**src/rtl/timer_ctrl.sv**
```systemverilog
// timer_ctrl
//   Command-driven sequencer for a WIDTH-bit up-counter that runs either
//   one-shot or periodic up to a programmed limit. Commands arrive over a
//   valid/ready handshake; terminal count and illegal commands are reported
//   as single-cycle pulses. Every output comes straight from a register.
//
// Optional feature (compile-time macro):
//   TIMER_CTRL_PRESCALE_EN  when defined, the counter advances once every
//                           PRESCALE clocks via a prescaler that clears on
//                           START and freezes while paused. When undefined
//                           the counter may advance every clock and PRESCALE
//                           is only range-checked.
//
// Parameters:
//   WIDTH     counter / limit width
//   PRESCALE  clocks per counter tick (>= 1), prescaler builds only
//
// Ports:
//   clk        clock, all logic on posedge
//   rst        asynchronous active-high reset
//   cmd_valid  command present
//   cmd_ready  controller accepts commands (low only while in reset and
//              until the first clock edge after release)
//   cmd_op     00 START_ONE, 01 START_PER, 10 STOP, 11 PAUSE_TOGGLE
//   cmd_limit  terminal value, sampled on an accepted START
//   count      current counter value
//   busy       high in RUN or PAUSED
//   paused     high in PAUSED
//   tc         one-cycle terminal-count pulse
//   err        one-cycle illegal-command pulse

module timer_ctrl #(
  parameter int WIDTH    = 8,
  parameter int PRESCALE = 4
) (
  input  logic             clk,
  input  logic             rst,
  input  logic             cmd_valid,
  output logic             cmd_ready,
  input  logic [1:0]       cmd_op,
  input  logic [WIDTH-1:0] cmd_limit,
  output logic [WIDTH-1:0] count,
  output logic             busy,
  output logic             paused,
  output logic             tc,
  output logic             err
);

  if (PRESCALE < 1) begin : g_bad_prescale
    $error("timer_ctrl: PRESCALE must be at least 1");
  end

  typedef enum logic [1:0] {
    IDLE   = 2'b00,
    RUN    = 2'b01,
    PAUSED = 2'b10
  } state_e;

  typedef enum logic [1:0] {
    OP_START_ONE = 2'b00,
    OP_START_PER = 2'b01,
    OP_STOP      = 2'b10,
    OP_PAUSE     = 2'b11
  } op_e;

  state_e           state_q, state_d;
  logic [WIDTH-1:0] count_q, count_d;
  logic [WIDTH-1:0] limit_q, limit_d;
  logic             periodic_q, periodic_d;
  logic             ready_q;
  logic             busy_q, busy_d;
  logic             paused_q, paused_d;
  logic             tc_q, tc_d;
  logic             err_q, err_d;

  op_e  op;
  logic accept;
  logic tick;

  assign op     = op_e'(cmd_op);
  assign accept = cmd_valid & ready_q;

`ifdef TIMER_CTRL_PRESCALE_EN
  localparam int PW = (PRESCALE > 1) ? $clog2(PRESCALE) : 1;
  localparam logic [PW-1:0] PRE_LAST = PW'(PRESCALE - 1);

  logic [PW-1:0] pre_q, pre_d;

  assign tick = (pre_q == PRE_LAST);
`else
  assign tick = 1'b1;
`endif

  // Next-state logic. In RUN an accepted STOP or PAUSE_TOGGLE pre-empts the
  // tick on the same edge (count and prescaler do not advance); an accepted
  // START is illegal there, so it only raises err and the tick proceeds.
  always_comb begin
    state_d    = state_q;
    count_d    = count_q;
    limit_d    = limit_q;
    periodic_d = periodic_q;
    tc_d       = 1'b0;
    err_d      = 1'b0;
`ifdef TIMER_CTRL_PRESCALE_EN
    pre_d      = pre_q;
`endif

    unique case (state_q)
      IDLE: begin
        if (accept) begin
          unique case (op)
            OP_START_ONE, OP_START_PER: begin
              state_d    = RUN;
              limit_d    = cmd_limit;
              periodic_d = (op == OP_START_PER);
              count_d    = '0;
`ifdef TIMER_CTRL_PRESCALE_EN
              pre_d      = '0;
`endif
            end
            OP_STOP:  count_d = '0;
            OP_PAUSE: err_d   = 1'b1;
            default:  ;
          endcase
        end
      end

      RUN: begin
        if (accept && op == OP_STOP) begin
          state_d = IDLE;
          count_d = '0;
        end else if (accept && op == OP_PAUSE) begin
          state_d = PAUSED;
        end else begin
          if (accept) begin
            err_d = 1'b1;
          end
`ifdef TIMER_CTRL_PRESCALE_EN
          pre_d = tick ? '0 : pre_q + PW'(1);
`endif
          if (tick) begin
            if (count_q == limit_q) begin
              tc_d = 1'b1;
              if (periodic_q) begin
                count_d = '0;
              end else begin
                state_d = IDLE;
              end
            end else begin
              count_d = count_q + WIDTH'(1);
            end
          end
        end
      end

      PAUSED: begin
        if (accept) begin
          unique case (op)
            OP_PAUSE: state_d = RUN;
            OP_STOP: begin
              state_d = IDLE;
              count_d = '0;
            end
            default: err_d = 1'b1;
          endcase
        end
      end

      default: begin
        state_d = IDLE;
        count_d = '0;
      end
    endcase

    busy_d   = (state_d == RUN) || (state_d == PAUSED);
    paused_d = (state_d == PAUSED);
  end

  always_ff @(posedge clk or posedge rst) begin
    if (rst) begin
      state_q    <= IDLE;
      count_q    <= '0;
      limit_q    <= '0;
      periodic_q <= 1'b0;
      ready_q    <= 1'b0;
      busy_q     <= 1'b0;
      paused_q   <= 1'b0;
      tc_q       <= 1'b0;
      err_q      <= 1'b0;
    end else begin
      state_q    <= state_d;
      count_q    <= count_d;
      limit_q    <= limit_d;
      periodic_q <= periodic_d;
      ready_q    <= 1'b1;
      busy_q     <= busy_d;
      paused_q   <= paused_d;
      tc_q       <= tc_d;
      err_q      <= err_d;
    end
  end

`ifdef TIMER_CTRL_PRESCALE_EN
  always_ff @(posedge clk or posedge rst) begin
    if (rst) begin
      pre_q <= '0;
    end else begin
      pre_q <= pre_d;
    end
  end
`endif

  assign cmd_ready = ready_q;
  assign count     = count_q;
  assign busy      = busy_q;
  assign paused    = paused_q;
  assign tc        = tc_q;
  assign err       = err_q;

  a_count_le_limit : assert property (
    @(posedge clk) disable iff (rst) count_q <= limit_q
  );

  a_paused_implies_busy : assert property (
    @(posedge clk) disable iff (rst) paused_q |-> busy_q
  );

endmodule

```
**config.mk**
```make
export PLATFORM = ihp-sg13g2
export DESIGN_NAME = timer_ctrl
export DESIGN_NICKNAME = d
export VERILOG_FILES = /design/src/rtl/timer_ctrl.sv
export SDC_FILE = /design/constraint.sdc
export NUM_CORES = 1
export LEC_CHECK = 0
export CAP_MARGIN = 10
export CORE_MARGIN = 24
export CORE_UTILIZATION = 30
export DETAILED_ROUTE_END_ITERATION = 12
export DONT_BUFFER_PORTS = 1
export PLACE_DENSITY = 0.43
export SYNTH_ARGS = -nofsm -noshare
export SYNTH_HDL_FRONTEND = slang
export SYNTH_SLANG_ARGS = --single-unit
export TNS_END_PERCENT = 10
```
**constraint.sdc**
```tcl
create_clock -name clk -period 3.1 [get_ports clk]
set_input_delay 0.62 -clock clk [delete_from_list [all_inputs] [get_ports clk]]
set_output_delay 0.62 -clock clk [all_outputs]
set_load 0.01 [all_outputs]
```
**ihp-sg13g2_excerpts/config.mk**
```make
# Some lines of ihp-sg13g2/config.mk
# The design's config.mk overrides what is set with ?=.
export DONT_USE_CELLS += \
sg13g2_lgcp_1 \
sg13g2_sighold \
sg13g2_slgcp_1 \
sg13g2_dfrbp_2
export IO_PLACER_V ?= Metal2
export IO_PLACER_H ?= Metal3
export MIN_ROUTING_LAYER    ?= Metal2
export MAX_ROUTING_LAYER    ?= Metal5
```
**ihp-sg13g2_excerpts/tech.lef**
```lef
# Some lines of ihp-sg13g2/lef/sg13g2_tech.lef
LAYER Metal2
  TYPE ROUTING ;
  DIRECTION VERTICAL ;
  PITCH 0.48 ;
  WIDTH 0.20 ;
END Metal2
LAYER Metal3
  TYPE ROUTING ;
  DIRECTION HORIZONTAL ;
  PITCH 0.42 ;
  WIDTH 0.20 ;
END Metal3
LAYER Metal4
  TYPE ROUTING ;
  DIRECTION VERTICAL ;
  PITCH 0.48 ;
  WIDTH 0.20 ;
END Metal4
LAYER Metal5
  TYPE ROUTING ;
  DIRECTION HORIZONTAL ;
  PITCH 0.42 ;
  WIDTH 0.20 ;
END Metal5
# Some lines of ihp-sg13g2/lef/sg13g2_stdcell.lef
SITE CoreSite
  CLASS CORE ;
  SIZE 0.48 BY 3.78 ;
END CoreSite
```
**ihp-sg13g2_excerpts/setRC.tcl**
```tcl
# Some lines of ihp-sg13g2/setRC.tcl
# Resistance in kohm and capacitance in pF, per um of wire. Final timing uses extracted values instead.
set_layer_rc -layer Metal2 -resistance 2.53519E-03 -capacitance 1.69121E-04
set_layer_rc -layer Metal3 -resistance 1.54329E-03 -capacitance 1.82832E-04
set_layer_rc -layer Metal4 -resistance 6.31424E-04 -capacitance 1.66454E-04
set_layer_rc -layer Metal5 -resistance 6.84051E-04 -capacitance 8.57431E-05
set_wire_rc -signal -resistance 2.07259E-03 -capacitance 1.73072E-04
set_wire_rc -clock -resistance 2.48603E-03 -capacitance 1.44812E-04
```
**ihp-sg13g2_excerpts/cells.lib**
```liberty
/* An excerpt, not the whole library; the values are those that the flow read. Cells: for some kinds
   of gate, the type with the most instances after synthesis (run 1). It also covers part of the
   worst setup path after layout (run 1). Delay tables are given for some arcs of that path. Where
   several tables fit an arc's edges, the slowest sets its delay; tables that set no delay on this
   path are left out. The other tables are samples, cut to their first index points. Other cells,
   attributes and tables are omitted. */
/* ihp-sg13g2/lib/sg13g2_stdcell_typ_1p20V_25C.lib */
library (sg13g2_stdcell_typ_1p20V_25C) {
  delay_model : table_lookup;
  capacitive_load_unit (1,pf);
  leakage_power_unit : "1pW";
  time_unit : "1ns";
  voltage_unit : "1V";
  nom_temperature : 25;
  nom_voltage : 1.2;
  operating_conditions (sg13g2_stdcell_typ_1p20V_25C) {
    process : 1;
    temperature : 25;
    voltage : 1.2;
  }
  power_lut_template (POWER_7x7ds1) {
    variable_1 : input_transition_time;
    variable_2 : total_output_net_capacitance;
  }
  lu_table_template (TIMING_DELAY_7x7ds1) {
    variable_1 : input_net_transition;
    variable_2 : total_output_net_capacitance;
  }
  power_lut_template (passive_POWER_7x1ds1) {
    variable_1 : input_transition_time;
  }
  cell (sg13g2_a21o_1) {
    area : 12.7008;
    pin (X) {
      direction : "output";
      function : "((A1*A2)+B1)";
      timing () {
        related_pin : "A2";
        timing_sense : positive_unate;
        timing_type : combinational;
        when : "!B1";
        cell_fall (TIMING_DELAY_7x7ds1) {
          index_1 ("0.0186, 0.0966, 0.174, 0.3294, 0.6408, 1.263, 2.5074");
          index_2 ("0.001, 0.0234, 0.039, 0.0648, 0.108, 0.18, 0.3");
          values ( \
            "0.100553, 0.165033, 0.201213, 0.259171, 0.355489, 0.515701, 0.782203", \
            "0.131804, 0.196942, 0.23306, 0.291116, 0.387456, 0.548023, 0.814058", \
            "0.153553, 0.220067, 0.256482, 0.31468, 0.411171, 0.57123, 0.837844", \
            "0.18601, 0.25557, 0.292401, 0.350942, 0.447564, 0.607951, 0.87445", \
            "0.229472, 0.306266, 0.343796, 0.40263, 0.499519, 0.660145, 0.926723", \
            "0.282862, 0.371853, 0.412092, 0.472445, 0.56862, 0.728643, 0.996356", \
            "0.351107, 0.459021, 0.503041, 0.567354, 0.664991, 0.826321, 1.09324" \
          );
        }
      }
    }
    pin (A1) {
      direction : "input";
      capacitance : 0.00271758;
    }
    pin (A2) {
      direction : "input";
      capacitance : 0.00280734;
    }
    pin (B1) {
      direction : "input";
      capacitance : 0.00263163;
    }
  }
  cell (sg13g2_dfrbpq_1) {
    area : 48.9888;
    cell_leakage_power : 510.516;
    pin (Q) {
      direction : "output";
      function : "IQ";
    }
    pin (CLK) {
      direction : "input";
      capacitance : 0.00276968;
      internal_power () {
        rise_power (passive_POWER_7x1ds1) {
          index_1 ("0.0186, 0.0966, 0.174");
          values ( \
            "0.0110468, 0.0106605, 0.0106869" \
          );
        }
      }
    }
    pin (D) {
      direction : "input";
      capacitance : 0.00141962;
    }
    pin (RESET_B) {
      direction : "input";
      capacitance : 0.00508666;
    }
    ff (IQ,IQN) {
      clear : "RESET_B'";
      clocked_on : "CLK";
      next_state : "D";
    }
  }
  cell (sg13g2_nand2_1) {
    area : 7.2576;
    cell_leakage_power : 81.2456;
    pin (Y) {
      direction : "output";
      function : "!(A*B)";
    }
    pin (A) {
      direction : "input";
      capacitance : 0.00288593;
    }
    pin (B) {
      direction : "input";
      capacitance : 0.00297812;
    }
  }
  cell (sg13g2_o21ai_1) {
    area : 9.072;
    cell_leakage_power : 126.64;
    pin (Y) {
      direction : "output";
      function : "!((A1+A2)*B1)";
      internal_power () {
        related_pin : "B1";
        rise_power (POWER_7x7ds1) {
          index_1 ("0.0186, 0.0966, 0.174");
          index_2 ("0.001, 0.0234");
          values ( \
            "0.00172614, 0.00224959", \
            "0.00156982, 0.00200902", \
            "0.00172095, 0.00186158" \
          );
        }
      }
    }
    pin (A1) {
      direction : "input";
      capacitance : 0.00337155;
    }
    pin (A2) {
      direction : "input";
      capacitance : 0.0033406;
    }
    pin (B1) {
      direction : "input";
      capacitance : 0.00320963;
    }
  }
  cell (sg13g2_xor2_1) {
    area : 14.5152;
    pin (X) {
      direction : "output";
      function : "(A^B)";
      timing () {
        related_pin : "A";
        timing_sense : non_unate;
        timing_type : combinational;
        cell_fall (TIMING_DELAY_7x7ds1) {
          index_1 ("0.0186, 0.0966, 0.174, 0.3294, 0.6408, 1.263, 2.5074");
          index_2 ("0.001, 0.0234, 0.039, 0.0648, 0.108, 0.18, 0.3");
          values ( \
            "0.0442517, 0.138955, 0.203047, 0.308516, 0.485117, 0.778595, 1.26784", \
            "0.0733045, 0.176361, 0.240873, 0.346497, 0.523016, 0.817126, 1.30596", \
            "0.0923282, 0.208669, 0.275815, 0.382617, 0.559262, 0.853101, 1.34247", \
            "0.118799, 0.262004, 0.336922, 0.450603, 0.630615, 0.925128, 1.41487", \
            "0.154681, 0.345618, 0.437192, 0.567401, 0.763574, 1.06858, 1.56023", \
            "0.201595, 0.469382, 0.588273, 0.752501, 0.985054, 1.32551, 1.84362", \
            "0.266213, 0.638315, 0.806683, 1.02747, 1.32559, 1.73985, 2.33339" \
          );
        }
      }
    }
    pin (A) {
      direction : "input";
      capacitance : 0.00574527;
    }
    pin (B) {
      direction : "input";
      capacitance : 0.00513561;
    }
  }
}
```
* Word level (Yosys, flattened, before mapping)
Cells that the tools add are included.
** Cells by class
- Reductions and logical operators :: 10
- Add/sub/neg operators :: 1
- Multiplexer cells :: 30
- Equality and inequality tests :: 14
- Bitwise operators :: 1
** Operators with widths (count)
- 8-bit two-way mux :: 8
- 8-bit one-hot mux with 3 select lines :: 1
- 2-bit two-way mux :: 7
- 1-bit two-way mux :: 11
- 8-bit by 1-bit adder with 8-bit output (second input constant) :: 1
- 2-bit == test (second input constant) :: 4
- 8-bit == test :: 1
- 2-bit inequality test (second input constant) :: 4
- 2-bit by 1-bit == test with 1-bit output (second input constant) :: 3
- 2-bit one-hot mux with 3 select lines :: 1
- 6-bit AND reduction :: 1
- 2-bit zero test :: 2
- 4-bit inequality test (second input constant) :: 1
- 2-bit one-hot mux with 2 select lines :: 1
- 2-bit OR reduction :: 2
- 3-bit inequality test (second input constant) :: 1
- 1-bit one-hot mux with 3 select lines :: 1
- 3-bit AND reduction :: 1
- 3-bit OR reduction :: 1
- 1-bit logical AND :: 2
- 1-bit AND :: 1
- 1-bit logical OR :: 1
** Word-level totals
- Register bits :: 24

* Longest topological paths before layout
Gate-level depths: netlist (run 1).
- Word-level depth :: 7
- Mapped depth :: 6

* Least setup slack after synthesis (run 1)
Ideal clock, no wire load.
- Path kind :: input-to-reg
- From :: in cmd_valid
- To :: reg count_q[4] (netlist: count[4])
- Buffers on the path :: 1
- Setup time :: 127 ps
- Data required time :: 2973 ps
- Cell stages on the path :: 6
- Arrival :: 1211 ps
- Path slack :: 1762 ps
- Cells stage by stage :: nand2_1 nor2_1 mux2_1 a21o_1 buf_4 o21ai_1
** Between the ends
- Cells in the longest elaborated chain, start to end :: 4
- Elaborated cells between the ends (all ways) :: 10
** RTL lines
- start, declared :: RTL line 38 : input logic cmd_valid,
- 1-bit AND (*) :: RTL line 81 : assign accept = cmd_valid & ready_q;
- 1-bit logical AND, on equally long branches :: RTL line 129, 132
- 4-bit inequality test (no source line) (tied with other cells)
- 6-bit AND reduction (no source line) or 8-bit one-hot mux with 3 select lines (tied branches)
- end signal, assigned :: RTL line 192 : count_q <= count_d;
- end, declared :: RTL line 67 : logic [WIDTH-1:0] count_q, count_d;
Every way passes the cells marked *; elsewhere a longest branch is shown, timed or not.
A chain may end at the register's enable or synchronous reset.

* Worst setup path after layout (run 1)
- From :: reg count_q[0] (netlist: count[0])
- To :: reg count_q[3] (netlist: count[3])
** Between the ends
- Cells in the longest elaborated chain, start to end :: 5
- Elaborated cells between the ends (all ways) :: 8
** RTL lines
- 8-bit by 1-bit adder with 8-bit output or 8-bit == test (tied branches) :: RTL line 150, 142
- 8-bit two-way mux :: RTL line 142 : if (count_q == limit_q) begin
- 8-bit two-way mux :: RTL line 132 : end else if (accept && op == OP_PAUSE) begin
- 8-bit two-way mux :: RTL line 129 : if (accept && op == OP_STOP) begin
- 8-bit one-hot mux with 3 select lines :: RTL line 108 : unique case (state_q)
Parallel ways exist; a longest one is shown, timed or not. The select of a mux whose other input is x is not followed.

* Use of the excerpt's cells after synthesis (run 1)
** Cells by type
- dfrbpq_1 :: count 23, area 1126.7 um^2
- o21ai_1 :: count 17, area 154.2 um^2
- nand2_1 :: count 11, area 79.8 um^2
- xor2_1 :: count 8, area 116.1 um^2
- a21o_1 :: count 1, area 12.7 um^2
- types not in the excerpt (18) :: count 69, area 716.4 um^2
- all cells :: count 129, area 2206.0 um^2

* Worst setup path after layout (run 1), arc by arc
Extracted parasitics: loads include the wires, and delays are computed at the effective capacitance, not at the whole load.
** Start of the path
- Path kind :: reg-to-reg
- Clock arrival at the launching flip-flop :: 0.1891 ns
** Arc by arc
- dfrbpq_1 :: timing arc CLK -> Q, edges rise -> rise, input wire delay 0.0000 ns, slew at the input 0.0437 ns, fanout 7, load 0.0460 pF, cell delay 0.2962 ns
- xor2_1 :: timing arc A -> X, edges rise -> fall, input wire delay 0.0004 ns, slew at the input 0.1908 ns, fanout 1, load 0.0063 pF, cell delay 0.1235 ns
- nor4_2 :: timing arc A -> Y, edges fall -> rise, input wire delay 0.0000 ns, slew at the input 0.0740 ns, fanout 4, load 0.0267 pF, cell delay 0.2834 ns
- nand4_1 :: timing arc D -> Y, edges rise -> fall, input wire delay 0.0005 ns, slew at the input 0.2742 ns, fanout 1, load 0.0036 pF, cell delay 0.1663 ns
- a21o_1 :: timing arc A2 -> X, edges fall -> fall, input wire delay 0.0000 ns, slew at the input 0.1007 ns, fanout 8, load 0.0456 pF, cell delay 0.2486 ns
- o21ai_1 :: timing arc A2 -> Y, edges fall -> rise, input wire delay 0.0009 ns, slew at the input 0.1502 ns, fanout 1, load 0.0032 pF, cell delay 0.1191 ns
** End of the path
- Arrival :: 1.4280 ns
- Data required time :: 3.1581 ns
- Path slack :: 1.7301 ns

==> reports/metrics.csv, run 1 <==
stage;metric;value;unit
cells_and_area;Antenna Cells;0;
synth;flops & latches, synth;23;
clocking;Setup Fix Bufs, Post-CTS;0;
setup_path;WP data arrival;1.43;ns
sta;RSZ-0062 raised after global routing;no;
sta;final count of hold timing violations;0;
clocking;Skew-Pair Late Insertion Delay;0.19;ns
floorplanning;FP Rows;22;
synth;synth top area cells;dfrbpq_1 (51%), mux2_1 (7.4%), o21ai_1 (7.0%);
sta;fin crit period;1.37;ns
routing;vias;890;
routing;DR pass1 iterations;4;
clocking;CTS clk-pin slew, worst paths;0.04;ns
synth;Distinct cells, synth;23;
power;Sw Share;28.3;%
setup_path;slowest library cell on the worst path;dfrbpq_1;
grt;GR Util All Layers;3.31;%
sta;Clock Skews;0.00588;ns
synth;synth cell count leaders;dfrbpq_1 (23), o21ai_1 (17), inv_1 (11), nand2_1 (11), nor2_1 (10);
min_path;HP Start;limit_q[4];
sta;Hold Slack;0.328;ns
synth;ys flop type;dfrbpq_1;
setup_path;Max stage delay on crit path;0.30;ns
setup_path;Worst Path Required;3.16;ns
sta;setup violators final;0;
synth;syn_area_per_cell;17.1;um2
routing;post-DR wirelength/cell;29.9;um
synth;share of the synthesized area in the top cell type;51.1;%
cells_and_area;Nets;151;
placed_design;RePlAce Congestion;0.486;
clocking;largest buffer count on any clock path;2;
power;Cell Int Power;0.723;mW
sta;Final Cycle Share;44.2;%
sta;Worst Tran Pin Value;0.274;ns
setup_path;R2R Path Start;count[0];
grt;largest net degree at the start of global routing;9;
setup_path;R2R depth;5;
setup_path;cells along the critical path;xor2_1 > nor4_2 > nand4_1 > a21o_1 > o21ai_1;
setup_path;Setup crit start kind;register;
power;combinational power share;22.9;%
sta;f_max;730;MHz
synth;top-count cell post-synth;dfrbpq_1;
min_path;WHS Endpoint;limit_q[4];
synth;Cells after Synth;129;
routing;starting DRC count in detailed routing;33;
floorplanning;core area;7110;um2
synth;post-synthesis net count;142;
synth;sequential share of the synthesized area;51.1;%
setup_path;Crit Reg-Reg Endpoint;count[3];
setup_path;CP max FO;8;
clocking;CTS Buf Count;5;
cells_and_area;area occupied by multi-input gates;991;um2
grt;vias in the first global route;915;
floorplanning;io pins;26;
sta;worst rel slew slack;89.1;%
synth;Yosys top cell by area;dfrbpq_1;
routing;DRT Wirelength;4090;um
clocking;root buffer cell;buf_4;
sta;Max Slew Vio Count;0;
clocking;Post-CTS Resized;0;
routing;# DRC;0;
min_path;Worst Hold Depth;1;
sta;setup_tns;0;ns
clocking;total clock sinks;23;
placed_design;port bufs;0;
routing;Vias/cell;6.50;
power;part of the power in the clock network;12.5;%
power;power density cells;440;nW/um2
setup_path;critical path class;register to register;
setup_path;FF-to-FF setup slack;1.73;ns
power;P_leak;307;nW
cells_and_area;Layout area overhead;3.87;%
floorplanning;Die Ht;134;um
grt;first-pass GRT wire length;6210;um
cells_and_area;Fillers;472;
sta;max-fanout violation count;0;
power;VDD IR max;0.00100;V
routing;DRT antenna net count;0;
synth;Synth warnings;1;
cells_and_area;FF+latch area;1130;um2
clocking;H-tree depth;2;
grt;total congestion overflow;0;
run_status;status;complete, no violations;
floorplanning;die span in x;134;um
floorplanning;initial core utilization;31.1;%
clocking;CTS Hold Bufs;0;
power;switching pwr;0.285;mW
run;maximum capacitance violations;0;
power;Seq pwr share;64.6;%
placed_design;hpwl dp;3210;um
clocking;CTS tree;done;
synth;mapped cell area;2210;um2
setup_path;critical path capture point type;register;
min_path;hold crit path type;register to register;
floorplanning;die area;17900;um2
grt;antenna violations before repair;0;
floorplanning;num tapcells;0;
cells_and_area;share of cells above drive strength 1;7.30;%
==> worst max path at each step <==
stage / from / end / cells after the start
floorplan: cmd_valid / count[4] / 6
global placement: cmd_valid / limit_q[7] / 4
detailed placement: cmd_valid / limit_q[4] / 4
CTS: count[0] / count[6] / 5
global route: count[0] / count[6] / 5
finish: count[0] / count[3] / 5
==> flip-flops by register name (all words and copies together) (netlist names) <==
register,count
busy,1
cmd_ready,1
limit_q,8
periodic_q,1
count,8
tc,1
state_q,1
err,1
paused,1
==> final cells by class <==
type	count	share of cell area, %
Sequential cell	23	49.2
Multi-Input combinational cell	92	43.2
Clock buffer	5	3.17
Inverter	11	2.61
Timing Repair Buffer	4	1.27
Tie cell	1	0.317
Clock inverter	1	0.238
==> layer usage <==
layer	up-vias	global-route usage [%]	routed length, um
Metal1	480	-	-
Metal2	406	7.76	2140
Metal3	4	5.70	1940
Metal4	0	0	11
Metal5	-	0	0
==> cell families (layout without fill, tap and decap cells) <==
logic type,after synthesis,in the layout,synth area share (%)
AND/OR/NAND/NOR,44,44,18.2
AO/OA/AOI/OAI,31,31,14.1
flip-flops,23,23,51.1
buffers and inverters,13,21,3.70
multiplexers,9,9,7.40
XOR/XNOR,8,8,5.26
other,1,1,0.329
==> power groups by stage <==
stage               clock (mW)  combinational [mW]  sequential [mW]
floorplan                    0               0.201            0.626
global placement             0               0.225            0.661
detailed placement           0               0.233            0.659
CTS                      0.129               0.231            0.657
global route             0.144               0.260            0.668
finish                   0.126               0.231            0.651
==> critical path: cells and delay by family, from the launching register on <==
kind,cells,cell delay [ns]
simple gates,2,0.45
compound gates,2,0.37
flops,1,0.30
xor+xnor,1,0.12
==> per-stage QoR <==
| stage | power, mW | setup WS (ns) | area [um2] | std cells | utilization [%] |
|---|---|---|---|---|---|
| final | 1.01 | 1.73 | 2290 | 137 | 32.3 |
| after global routing | 1.07 | 1.60 | 2290 | 137 | 32.3 |
| after CTS | 1.02 | 1.71 | 2290 | 137 | 32.3 |
| after detailed placement | 0.892 | 1.56 | 2210 | 131 | 31.2 |
| after global placement | 0.886 | 1.59 | 2210 | 131 | 31.2 |
| after floorplan | 0.826 | 1.76 | 2210 | 129 | - |
==> cell usage in the layout, fill, tap and decap left out <==
master	count
tiehi	1
buf_1	4
a22oi_1	8
nor4_1	1
o21ai_1	17
xor2_1	8
a21oi_1	3
nor2b_1	2
a21o_1	1
dfrbpq_1	23
and4_2	1
nand3_1	4
nor4_2	2
nor2_1	10
a21oi_2	2
nor3_1	2
and2_1	6
buf_4	5
or2_1	2
mux2_1	9
inv_1	12
nand2_1	11
nand4_1	3
Note: power is estimated with default switching activity, not from simulation.
==> run 2: changes to the inputs <==
==> constraint.sdc (replaced) <==
create_clock -name clk -period 1.4 [get_ports clk]
set_input_delay 0.28 -clock clk [delete_from_list [all_inputs] [get_ports clk]]
set_output_delay 0.28 -clock clk [all_outputs]
set_load 0.01 [all_outputs]
==> run 2 against run 1 <==
Against the previous run:
- sequential share of layout area shrank 1.1 points
- via count is 6.2% higher
- global-route usage grew 0.074 points
- clock power is 120% higher
- sequential cell count is the same
- clock skew fell by 0.0034 ns
- non-clock buffer count is 7 higher
- worst setup slack got worse by 1.6 ns
- count of clock-buffer cells in the layout did not move
- highest routed layer unchanged
==> reports/metrics.csv, run 2 (synthesis results as in run 1) <==
stage;metric;value;unit;change
run_status;status;complete, no violations;;
cells_and_area;Layout area overhead;6.25;%;
power;Cell Int Power;1.63;mW;+120%
clocking;CTS Buf Count;5;;unchanged
setup_path;R2R Path Start;count[7];;
sta;fin crit period;1.28;ns;-0.0925 ns
power;P_leak;304;nW;-1.1%
floorplanning;FP Rows;22;;unchanged
setup_path;Setup crit start kind;register;;
run;maximum capacitance violations;0;;unchanged
min_path;WHS Endpoint;periodic_q;;
routing;Vias/cell;6.56;;+1.0%
routing;Metal2 WL;2070;um;-3.2%
sta;Worst Tran Pin Value;0.257;ns;-0.0169 ns
placed_design;RePlAce Congestion;0.480;;-1.2%
grt;Metal4 Use GR;0;%;unchanged
setup_path;cells along the critical path;xor2_1 > nor4_2 > nand4_1 > a21o_1 > o21ai_1;;
cells_and_area;Fillers;473;;+0.21%
setup_path;WP data arrival;1.34;ns;-0.09 ns
sta;Clock Skews;0.00247;ns;-0.00341 ns
sta;Max Slew Vio Count;0;;unchanged
setup_path;CP max FO;8;;unchanged
sta;Final Cycle Share;91.2;%;+47 points
clocking;CTS clk-pin slew, worst paths;0.04;ns;about the same
floorplanning;io pins;26;;unchanged
clocking;H-tree depth;2;;unchanged
placed_design;hpwl dp;3290;um;+2.3%
sta;f_max;783;MHz;+7.2%
cells_and_area;FF+latch area;1130;um2;unchanged
clocking;total clock sinks;23;;unchanged
cells_and_area;final core occ;33.0;%;+0.74 points
setup_path;crit path buf inv count;0;;unchanged
power;combinational power share;27.9;%;+5.0 points
sta;Hold Slack;0.181;ns;-0.147 ns
power;Seq pwr share;60.0;%;-4.6 points
min_path;hold crit path type;primary input to register;;
placed_design;port bufs;0;;unchanged
floorplanning;initial core utilization;31.1;%;unchanged
grt;total congestion overflow;0;;unchanged
sta;RSZ-0062 raised after global routing;no;;
sta;worst rel slew slack;89.7;%;+0.67 points
routing;DR pass1 iterations;4;;unchanged
grt;GRT busiest layer;Metal2;;
clocking;root buffer cell;buf_4;;
clocking;Setup Fix Bufs, Post-CTS;0;;unchanged
floorplanning;num tapcells;0;;unchanged
power;Sw Share;27.9;%;-0.44 points
cells_and_area;area occupied by multi-input gates;991;um2;unchanged
grt;first-pass GRT wire length;6460;um;+4.1%
cells_and_area;most common cell after layout, fill and taps aside;dfrbpq_1;;
cells_and_area;Antenna Cells;0;;unchanged
sta;setup_tns;0;ns;unchanged
power;Design Power;2.25;mW;+120%
floorplanning;die area;17900;um2;unchanged
grt;vias in the first global route;996;;+8.9%
routing;WL Metal4;34;um;+210%
grt;GR Util All Layers;3.39;%;+0.074 points
setup_path;R2R depth;5;;unchanged
clocking;Post-CTS Resized;0;;unchanged
cells_and_area;most frequent cells in the layout;dfrbpq_1 (23), o21ai_1 (17), inv_1 (12), nand2_1 (11);;
cells_and_area;share of cells above drive strength 1;7.64;%;+0.34 points
cells_and_area;Nets;158;;+4.6%
routing;vias;945;;+6.2%
routing;DRT antenna net count;0;;unchanged
min_path;Worst Hold Depth;2;;+1
setup_path;FF-to-FF setup slack;0.12;ns;-1.61 ns
power;power density cells;962;nW/um2;+120%
setup_path;Crit path max-delay family;simple AND/OR/NAND/NOR gates;;
grt;antenna violations before repair;0;;unchanged
clocking;Skew-Pair Late Insertion Delay;0.19;ns;about the same
floorplanning;Die Ht;134;um;unchanged
min_path;HP Start;cmd_op[0];;
power;VDD IR max;0.00443;V;+340%
floorplanning;die span in x;134;um;unchanged
setup_path;Max stage delay on crit path;0.25;ns;-0.05 ns
power;switching pwr;0.628;mW;+120%
grt;Metal2 usage;7.81;%;+0.052 points
clocking;CTS tree;done;;
routing;Metal3 wire length;2030;um;+4.6%
sta;setup violators final;0;;unchanged
setup_path;Crit Reg-Reg Endpoint;count[6];;
setup_path;critical path capture point type;register;;
setup_path;Worst Path Required;1.46;ns;-1.70 ns
grt;largest net degree at the start of global routing;9;;unchanged
routing;# DRC;0;;unchanged
floorplanning;core area;7110;um2;unchanged
routing;starting DRC count in detailed routing;43;;+30%
setup_path;critical path class;register to register;;
sta;final count of hold timing violations;0;;unchanged
routing;DRT Wirelength;4140;um;+1.1%
power;part of the power in the clock network;12.2;%;-0.3 points
routing;post-DR wirelength/cell;28.7;um;-3.9%
setup_path;slowest library cell on the worst path;nor4_2;;
sta;max-fanout violation count;0;;unchanged
clocking;largest buffer count on any clock path;2;;unchanged
grt;Metal3 usage;5.92;%;+0.22 points
clocking;CTS Hold Bufs;0;;unchanged
==> run 2: worst reg2reg max path: cells and delay by family (launching register included) <==
kind / cells / stage delay [ns]
flip-flops: 1 / 0.24
XOR/XNOR: 1 / 0.14
AND/OR/NAND/NOR: 2 / 0.41
AO/OA/AOI/OAI: 2 / 0.35
==> run 2: worst max path at each step <==
| stage | from | to | slack, ns | cells past startpoint |
|---|---|---|---|---|
| after floorplan | count[0] | count[4] | 0.26 | 6 |
| after CTS | count[7] | count[6] | 0.11 | 5 |
| after global routing | count[7] | count[6] | 0.02 | 5 |
| after detailed placement | count[7] | count[6] | 0.12 | 5 |
| final | count[7] | count[6] | 0.12 | 5 |
| after global placement | count[7] | count[4] | 0.17 | 5 |
==> run 2: area by class of cell <==
type	count	area share, %
flip-flops and latches	23	48.1
clock inverters	1	0.232
clock buffers	5	3.10
inverters	11	2.55
tie cells	1	0.310
repair buffers	11	3.48
multi-input cells	92	42.3
==> run 2: power groups by stage <==
| stage | sequential [mW] | clock (mW) | combinational, mW |
|---|---|---|---|
| floorplan | 1.39 | 0 | 0.444 |
| global placement | 1.37 | 0 | 0.635 |
| detailed placement | 1.37 | 0 | 0.640 |
| CTS | 1.36 | 0.285 | 0.639 |
| global route | 1.38 | 0.310 | 0.716 |
| finish | 1.35 | 0.274 | 0.629 |
==> run 2: layer usage <==
layer   vias up  part of all wire, %
Metal1      497                    -
Metal2      442                   50
Metal5        -                    0
Metal3        6                   49
Metal4        0                 0.82
==> run 2: metrics by stage <==
stage          cell area (um2)  setup WS (ns)  instances
2_1_floorplan             2210          0.261        129
3_3_place_gp              2270          0.173        138
3_5_place_dp              2270          0.123        138
4_1_cts                   2340          0.108        144
5_1_grt                   2340         0.0155        144
6_report                  2340          0.123        144
